--- src/rtl/data_cache_pkg.sv ---
// rtl/data_cache_pkg.sv - shared geometry, address field widths and FSM state encoding for data_cache
package data_cache_pkg;
   localparam int NUM_SETS   = 8;
   localparam int IDX_W      = $clog2(NUM_SETS);
   localparam int BLOCK_W    = 128;
   localparam int MEM_ADDR_W = 28;
   localparam int TAG_W      = MEM_ADDR_W - IDX_W;

   typedef enum logic [1:0] {
      ST_IDLE      = 2'd0,
      ST_WRITEBACK = 2'd1,
      ST_FETCH     = 2'd2,
      ST_UPDATE    = 2'd3
   } state_t;
endpackage

--- src/rtl/data_cache_line_array.sv ---
// rtl/data_cache_line_array.sv - valid/dirty/tag/data storage, one async read port, one write port
module data_cache_line_array
   import data_cache_pkg::*;
(
   input  logic               i_clk,
   input  logic               i_rst,
   input  logic [IDX_W-1:0]   i_rd_idx,
   output logic               o_valid,
   output logic               o_dirty,
   output logic [TAG_W-1:0]   o_tag,
   output logic [BLOCK_W-1:0] o_data,
   input  logic [IDX_W-1:0]   i_wr_idx,
   input  logic               i_fill_en,
   input  logic [TAG_W-1:0]   i_fill_tag,
   input  logic [BLOCK_W-1:0] i_fill_data,
   input  logic               i_word_en,
   input  logic [1:0]         i_word_sel,
   input  logic [31:0]        i_word_data,
   input  logic [3:0]         i_word_strb
);
   logic [NUM_SETS-1:0] r_valid;
   logic [NUM_SETS-1:0] r_dirty;
   logic [TAG_W-1:0]    r_tag  [NUM_SETS];
   logic [BLOCK_W-1:0]  r_data [NUM_SETS];

   assign o_valid = r_valid[i_rd_idx];
   assign o_dirty = r_dirty[i_rd_idx];
   assign o_tag   = r_tag[i_rd_idx];
   assign o_data  = r_data[i_rd_idx];

   always_ff @(posedge i_clk) begin
      if (i_rst) begin
         r_valid <= '0;
         r_dirty <= '0;
      end else if (i_fill_en) begin
         r_valid[i_wr_idx] <= 1'b1;
         r_dirty[i_wr_idx] <= 1'b0;
      end else if (i_word_en) begin
         r_dirty[i_wr_idx] <= 1'b1;
      end
   end

   // Tag and data are left uninitialised; the valid bits alone gate their use.
   always_ff @(posedge i_clk) begin
      if (i_fill_en) begin
         r_tag[i_wr_idx]  <= i_fill_tag;
         r_data[i_wr_idx] <= i_fill_data;
      end else if (i_word_en) begin
         for (int b = 0; b < 4; b++) begin
            if (i_word_strb[b])
               r_data[i_wr_idx][{i_word_sel, 5'd0} + 7'(b * 8) +: 8] <= i_word_data[b*8 +: 8];
         end
      end
   end
endmodule

--- src/rtl/data_cache.sv ---
// rtl/data_cache.sv - direct-mapped write-back write-allocate L1 data cache
module data_cache
   import data_cache_pkg::*;
(
   input  logic                  CLOCK,
   input  logic                  RESET,
   input  logic                  READ,
   input  logic                  WRITE,
   input  logic [31:0]           ADDRESS,
   input  logic [31:0]           WRITEDATA,
   input  logic [3:0]            WSTRB,
   output logic [31:0]           READDATA,
   output logic                  BUSYWAIT,
   output logic                  MEM_READ,
   output logic                  MEM_WRITE,
   output logic [MEM_ADDR_W-1:0] MEM_ADDRESS,
   output logic [BLOCK_W-1:0]    MEM_WRITEDATA,
   input  logic [BLOCK_W-1:0]    MEM_READDATA,
   input  logic                  MEM_BUSYWAIT
);
   state_t                r_state;
   logic                  r_mem_read;
   logic                  r_mem_write;
   logic [MEM_ADDR_W-1:0] r_mem_addr;
   logic [BLOCK_W-1:0]    r_mem_wdata;
   logic [MEM_ADDR_W-1:0] r_miss_addr;
   logic [BLOCK_W-1:0]    r_fill_data;

   logic [IDX_W-1:0]      w_idx;
   logic [TAG_W-1:0]      w_tag;
   logic                  w_valid;
   logic                  w_dirty;
   logic [TAG_W-1:0]      w_line_tag;
   logic [BLOCK_W-1:0]    w_line_data;
   logic                  w_hit;
   logic                  w_access;
   logic                  w_fill_en;
   logic                  w_word_en;
   logic [IDX_W-1:0]      w_wr_idx;
   logic                  w_unused;

   assign w_idx    = ADDRESS[3+IDX_W:4];
   assign w_tag    = ADDRESS[31:4+IDX_W];
   assign w_hit    = w_valid && (w_line_tag == w_tag);
   assign w_access = READ ^ WRITE;
   assign w_unused = &{1'b0, ADDRESS[1:0]};

   assign BUSYWAIT      = w_access && !(r_state == ST_IDLE && w_hit);
   assign READDATA      = w_line_data[{ADDRESS[3:2], 5'd0} +: 32];
   assign MEM_READ      = r_mem_read;
   assign MEM_WRITE     = r_mem_write;
   assign MEM_ADDRESS   = r_mem_addr;
   assign MEM_WRITEDATA = r_mem_wdata;

   // The fill targets the latched miss address so a dropped CPU request cannot redirect it.
   assign w_fill_en = (r_state == ST_UPDATE) && !RESET;
   assign w_word_en = (r_state == ST_IDLE) && WRITE && !READ && w_hit && !RESET;
   assign w_wr_idx  = (r_state == ST_UPDATE) ? r_miss_addr[IDX_W-1:0] : w_idx;

   data_cache_line_array u_lines (
      .i_clk       (CLOCK),
      .i_rst       (RESET),
      .i_rd_idx    (w_idx),
      .o_valid     (w_valid),
      .o_dirty     (w_dirty),
      .o_tag       (w_line_tag),
      .o_data      (w_line_data),
      .i_wr_idx    (w_wr_idx),
      .i_fill_en   (w_fill_en),
      .i_fill_tag  (r_miss_addr[MEM_ADDR_W-1:IDX_W]),
      .i_fill_data (r_fill_data),
      .i_word_en   (w_word_en),
      .i_word_sel  (ADDRESS[3:2]),
      .i_word_data (WRITEDATA),
      .i_word_strb (WSTRB)
   );

   always_ff @(posedge CLOCK) begin
      if (RESET) begin
         r_state     <= ST_IDLE;
         r_mem_read  <= 1'b0;
         r_mem_write <= 1'b0;
         r_mem_addr  <= '0;
         r_mem_wdata <= '0;
         r_miss_addr <= '0;
         r_fill_data <= '0;
      end else begin
         case (r_state)
            ST_IDLE: begin
               if (w_access && !w_hit) begin
                  r_miss_addr <= ADDRESS[31:4];
                  if (w_dirty) begin
                     r_state     <= ST_WRITEBACK;
                     r_mem_write <= 1'b1;
                     r_mem_addr  <= {w_line_tag, w_idx};
                     r_mem_wdata <= w_line_data;
                  end else begin
                     r_state    <= ST_FETCH;
                     r_mem_read <= 1'b1;
                     r_mem_addr <= ADDRESS[31:4];
                  end
               end
            end
            ST_WRITEBACK: begin
               // Hand straight over to the fetch so the request line never idles.
               if (!MEM_BUSYWAIT) begin
                  r_state     <= ST_FETCH;
                  r_mem_write <= 1'b0;
                  r_mem_read  <= 1'b1;
                  r_mem_addr  <= r_miss_addr;
               end
            end
            ST_FETCH: begin
               if (!MEM_BUSYWAIT) begin
                  r_state     <= ST_UPDATE;
                  r_mem_read  <= 1'b0;
                  r_fill_data <= MEM_READDATA;
               end
            end
            ST_UPDATE: r_state <= ST_IDLE;
            default:   r_state <= ST_IDLE;
         endcase
      end
   end
endmodule
--- config.mk ---
export PLATFORM = asap7
export DESIGN_NAME = data_cache
export DESIGN_NICKNAME = d
export VERILOG_FILES = /design/src/rtl/data_cache_pkg.sv /design/src/rtl/data_cache_line_array.sv /design/src/rtl/data_cache.sv
export SDC_FILE = /design/constraint.sdc
export NUM_CORES = 2
export LEC_CHECK = 0
export ABC_AREA = 1
export BUFFER_PORTS_ARGS = -buffer_cell BUFx2_ASAP7_75t_R
export CAP_MARGIN = 20
export CORE_ASPECT_RATIO = 0.7
export CORE_MARGIN = 1
export CORE_UTILIZATION = 35
export CORNER = BC
export CTS_CLUSTER_SIZE = 28
export DETAILED_ROUTE_END_ITERATION = 8
export SETUP_SLACK_MARGIN = 30.0
export SKIP_CTS_REPAIR_TIMING = 1
export SLEW_MARGIN = 0
export SYNTH_ARGS = -nofsm -noshare
export SYNTH_HDL_FRONTEND = slang
export SYNTH_SLANG_ARGS = --single-unit
--- constraint.sdc ---
# times in ps, capacitances in fF
create_clock -name CLOCK -period 440 [get_ports CLOCK]
set_clock_uncertainty 20 [all_clocks]
set_input_delay 0 -clock CLOCK [delete_from_list [all_inputs] [get_ports CLOCK]]
set_output_delay 0 -clock CLOCK [all_outputs]
set_load 5 [all_outputs]
Word level (Yosys, flattened, before mapping)
Memories as Yosys holds them, arrays and structs flattened.
Cells that the tools add are included.
Word-level totals
  bits in registers: 332
  memories kept: 2
  output and inout bits: 191
  logic and storage cells: 1138
  input bits: 201
  bits in writable memories: 1224
Cells by class
  add/sub/neg operators: 7
  muxes and demuxes: 556
  bitwise gates (word level): 518
  eq/ne operators: 9
  $lt $le $gt $ge: 3
  shift operators: 9
  reductions and logical operators: 25
Memories
  u_lines.r_data: words 8, bits a word 128, read ports 1, clocked after Yosys merged registers in 0, wr ports 1, RTL line data_cache_line_array.sv:24  | logic [BLOCK_W-1:0] r_data [NUM_SETS];
  u_lines.r_tag: words 8, bits a word 25, read ports 1, clocked after Yosys merged registers in 0, wr ports 1, RTL line data_cache_line_array.sv:23  | logic [TAG_W-1:0] r_tag [NUM_SETS];
Operators by type and width (number)
  2-to-1 mux 1 bit: 535
  2-to-1 mux 128 bit: 4
  bitwise OR 1 bit: 512
  variable shift 8 x 9 -> 128 bit, first input constant: 4
  indexed part select 8 x 9 -> 128 bit: 4
  indexed part select 128 x 8 -> 32 bit: 1
  2-to-1 mux 28 bit: 3
  case mux 28 bit (2 select lines): 1
  negation 7 -> 9 bit: 4
  == test 25 bit: 1
  2-to-1 mux 8 bit: 2
  bitwise OR 8 bit: 2
  adder 7 x 5 -> 7 bit, second input constant: 2
  logical AND 1 bit: 10
  AND reduction 3 bit: 3
  AND 8 bit: 1
  less-than comparator 3 x 4 -> 1 bit, second input constant: 2
  2-to-1 mux 2 bit: 4
  inverter 8 bit: 1
  case mux 2 bit (4 select lines): 1
  adder 7 x 4 -> 7 bit, second input constant: 1
  binary-select mux 1 bit (select 3 bit): 2
  != test 2 bit, second input constant: 3
  AND reduction 5 bit: 1
  other kinds (16): 23

Longest topological paths before layout
  word-level depth: 12
  depth in mapped cells: 22

By module
A second synthesis with hierarchy kept.
Unflattened totals
  cell total of the unflattened synthesis: 9893
  area, all modules: 1251.897 µm²
By module, submodules not included
  data_cache_line_array: seq. area each 361.584 µm², instances 1, cells an instance 7784, area each 991.994 µm²
  data_cache: seq. area each 92.146 µm², instances 1, cells an instance 2109, area each 259.903 µm²

Least setup slack after synthesis
No wires, ideal clock.
  path kind: input-to-reg
  start: input ADDRESS[4]
  end: memory u_lines.r_data[1][104]
  buffers on the path: 6
  library setup time: 11.8 ps
  path slack: 71.0 ps
  data arrival time: 337.3 ps
  cell stages on the path: 21
  cells stage by stage: BUFx3 INVx2 BUFx3 BUFx4f BUFx4f OAI21x1 OAI21x1 NOR2x1 OAI21x1 NAND2x1 NOR2x1 NAND3x1 NOR2x1 NAND3x2 NOR2x2 BUFx6f NAND2x2 BUFx3 OAI21x1 NAND2x2 OAI21x1
Between the ends
  longest elaborated chain between the ends: 12
  elaborated cells between the ends (all ways): 28
  those cells by class: 1 x eq/ne; 19 x mux; 4 x bitwise; 3 x reduce/logical; 1 x memory
RTL lines
  start: declaration: RTL line data_cache.sv:9  | input logic [31:0] ADDRESS,
  memory read (8 x 25 bit) / binary-select mux 1 bit (select 3 bit) (equally long branches)
  == test 25 bit / 2-to-1 mux 1 bit (equally long branches): RTL line data_cache.sv:44, data_cache_line_array.sv:26
  logical AND 1 bit: RTL line data_cache.sv:44  | assign w_hit = w_valid && (w_line_tag == w_tag);
  logical AND 1 bit (2 in a row): RTL line data_cache.sv:57  | assign w_word_en = (r_state == ST_IDLE) && WRITE && !READ && w_hit && !RESET;
  2-to-1 mux 1 bit: RTL line data_cache_line_array.sv:48  | end else if (i_word_en) begin
  2-to-1 mux 1 bit: RTL line data_cache_line_array.sv:45  | if (i_fill_en) begin
  2-to-1 mux 128 bit (not written as such): RTL line data_cache_line_array.sv:51  | r_data[i_wr_idx][{i_word_sel, 5'd0} + 7'(b * 8) +: 8] <= i_word_data[b*8 +: 8];
  2-to-1 mux 1 bit (no source line) / bitwise OR 1 bit (equally long branches) (4 in a row)
  end: declaration: RTL line data_cache_line_array.sv:24
Parallel ways exist; a longest one is shown, timed or not. The select of a mux whose other input is x is not followed.

Final worst setup path
  start: input ADDRESS[4]
  end: output READDATA[8]
Between the ends
  longest elaborated chain between the ends: 2
RTL lines
  memory read (8 x 128 bit)
  indexed part select 128 x 8 -> 32 bit: RTL line data_cache.sv:49  | assign READDATA = w_line_data[{ADDRESS[3:2], 5'd0} +: 32];
  end: declaration: RTL line data_cache.sv:12  | output logic [31:0] READDATA,
No other way between the ends.

==> reports/results.ini <==
[cells_and_area]
post_layout_nonfiller_instances = 12000
nets = 11500
fillerInstances = 15200
ff_latch_area_um2 = 454
antenna_cells = 0
area_delta_synth_final_pct = 18.2
drive_gt1_share_pct = 29.9
multi_input_comb_area_um2 = 625

[worst_setup_path]
crit_family = buffers and inverters
startpoint = ADDRESS[4]
crit_type = input port to output pin
crit_top_cell = AO21x1
end_kind = output pin
critPathMaxStageDelay_ps = 45
worstPathArrival_ps = 403
crit_chain = BUFx8, INVx6, BUFx10, BUFx4f, BUFx6f, AO21x1, AO21x1, AO32x1, OA22x2, NAND2x1, BUFx2
start_kind = input port
worst-path-buf-inv = 6
critPathMaxFanout = 98
critical_path_required_ps = 420
r2r-start = u_lines.r_tag[5][0]
slowest_stage = AO21x1

[power_and_ir_drop]
p_leak_nw = 930
ir_worst_vdd_mv = 6.06
pwr_density_cell_nw_per_um2 = 11600
p_total_mw = 16.4

[grt]
grt_max_degree = 141
grt_pass1_vias = 76400
overflow = 0
grt_first_pass_wirelength_mm = 51.8
track_usage_pct = 11.8

[detailed_routing]
avgViaCountPerCell = 8.25
final_antenna_net_count = 0
wl_m3_mm = 19.1
m2Wirelength_mm = 14.0
drt_iter0_drc = 1628
wl_per_cell_um = 3.28
via_count = 98600
drt_first_pass_iters = 4
drt_wl_total_mm = 39.3
drc = 0
wl_m4_mm = 4.72

[synthesis]
synthXorXnorAreaFrac_pct = 0.0269
ys_ff_latch = 1556
synth_nets = 9764
synth_top_area_share_pct = 38.1
yosysMostFrequentCell = OAI21x1
synth_common_cells = OAI21x1, DFFHQNx1, INVx1, AO21x1, BUFx2
synth_adder_area_share_pct = 0
synth_seq_area_share_pct = 38.1
synth-main-ff-cell = DFFHQNx1
synth_comb_area_leader = compound AO/OA/AOI/OAI gates
synth_cells = 9563
synth_cell_types = 29
synth_compound_area_share_pct = 41.1
ys_warn_count = 1
synth_top_area_cell = DFFHQNx1
syn_area_um2 = 1190
syn_area_per_cell_um2 = 0.125
synth.top_cells.by_area = DFFHQNx1, OAI21x1, AO21x1
async_flop_share_pct = 0
synth-simple-area-share_pct = 10.9

[worst_hold_path]
hold_class = input port to flop
min_from = RESET

[clock_network]
cts_tree = done
clkTransAtPathRegs_ps = 15
ctsRootBufferMaster = BUFx16f
cts_num_sinks = 1556
cts_buffer_depth = 3
h-tree-depth = 3
cts_buffers = 83
insertion_delay_ps = 93

[floorplan]
die_h_um = 50.8
fp.dieW_um = 71.7
rows = 180
initial_core_util_pct = 35.2
ios = 392
core_area_um2 = 3390
die_area_um2 = 3650

[sta]
min_period_ps = 423
drv_slew = 11
period_share_pct = 96.1
fmax_ghz = 2.36
finalHoldViolations = 0
relSlewSlack_pct = -2.18
rsz0062_at_grt = true
max_slew.worst_pin.slew_ps = 327
finalSetupViolations = 0

[run]
max_cap_viol_count = 0

[placed_design]
hpwl_mm = 26.4
portBuffers = 389
place_inst = 10100
gp_congestion = 0.603

[status]
failed_checks = max-slew violations
outcome = finished, violations left

layer usage:
layer	global-route usage (%)	part of all wire [%]
M6	0.0687	0.074
M2	27.7	36
M3	23.6	49
M5	2.44	3.5
M7	0	0
M4	3.59	12
power by group:
group          internal [mW]  leakage [nW]  switching [mW]
sequential              6.36           249           0.468
clock                   3.16          49.5            2.12
combinational           1.80           632            2.51
total                   11.3           930            5.10
logic make-up after synthesis:
family | after synthesis
DFF | 1556
buffers and inverters | 2155
AOI/OAI and AO/OA | 4530
xor gates and xnor gates | 2
and+or+nand+nor | 1320
metrics by stage:
step / hold slack (ps) / TNS [ps] / util [%] / cell area [um2] / setup WS (ps)
2_1_floorplan: -13.0 / 0 / - / 1190 / 71.0
3_3_place_gp: 2.60 / -239 / 36.1 / 1220 / -5.81
3_5_place_dp: 2.80 / -336 / 36.1 / 1220 / -8.24
4_1_cts: -121 / 0 / 37.6 / 1270 / 21.7
5_1_grt: 0.380 / 0 / 41.6 / 1410 / 22.6
6_report: 7.20 / 0 / 41.6 / 1410 / 17.0
tightest hold or removal path, delay by kind of cell:
| kind | cells | cell delay (ps) |
|---|---|---|
| compound gates | 1 | 24 |
| buf+inv | 6 | 71 |
area by class of cell:
class / count / share of cell area [%]
Clock inverter: 25 / 0.357
Clock buffer: 128 / 3.24
Tap cell: 542 / 1.12
Inverter: 1407 / 4.43
Multi-Input combinational cell: 5852 / 44.4
Timing Repair inverter: 1 / 0.00828
Sequential cell: 1556 / 32.2
Timing Repair Buffer: 2442 / 14.3
cell usage in the layout (no fill, tap or decap), types with 4 or more instances in the layout:
master,synthesis,routed
OAI21x1,2481,2481
BUFx2,702,1955
DFFHQNx1,1556,1556
INVx1,1405,1391
AO21x1,1343,1343
NAND2x1,531,495
NOR2x1,353,348
OA211x2,309,309
BUFx3,32,250
BUFx6f,5,214
AND2x2,186,185
AOI21x1,166,166
NAND3x1,139,131
NAND2x2,64,100
OA21x2,97,97
BUFx24,0,91
OA22x2,64,64
AO32x1,64,63
INVx3,0,20
BUFx12,0,20
AND3x1,25,17
BUFx4f,4,17
NOR2x2,9,14
NAND3x2,1,9
BUFx12f,0,8
OR2x2,7,7
AND3x2,0,7
AOI211x1,6,6
INVx2,2,4
NOR3x2,0,4
BUFx16f,0,4
BUFx4,3,4
BUFx10,0,4
path summary, 6_finish.rpt:
kind / end / slack (ps) / depth (start not counted)
max: READDATA[8] / 17 / 11
min reg2reg: u_lines.r_valid[1] / 17 / 1
max reg2reg: u_lines.r_data[3][65] / 29 / 17
min: MEM_WRITEDATA[63] / 7 / 7
flip-flops by register name, indices dropped and copies added, names as in the netlist:
register and cells:
u_lines.r_valid 8, r_state 2, r_fill_data 128, u_lines.r_data 1024, MEM_ADDRESS 28, u_lines.r_dirty 8, MEM_WRITE 1, r_miss_addr 28
MEM_READ 1, MEM_WRITEDATA 128, u_lines.r_tag 200
No activity file was read; power rests on OpenSTA's default activity.
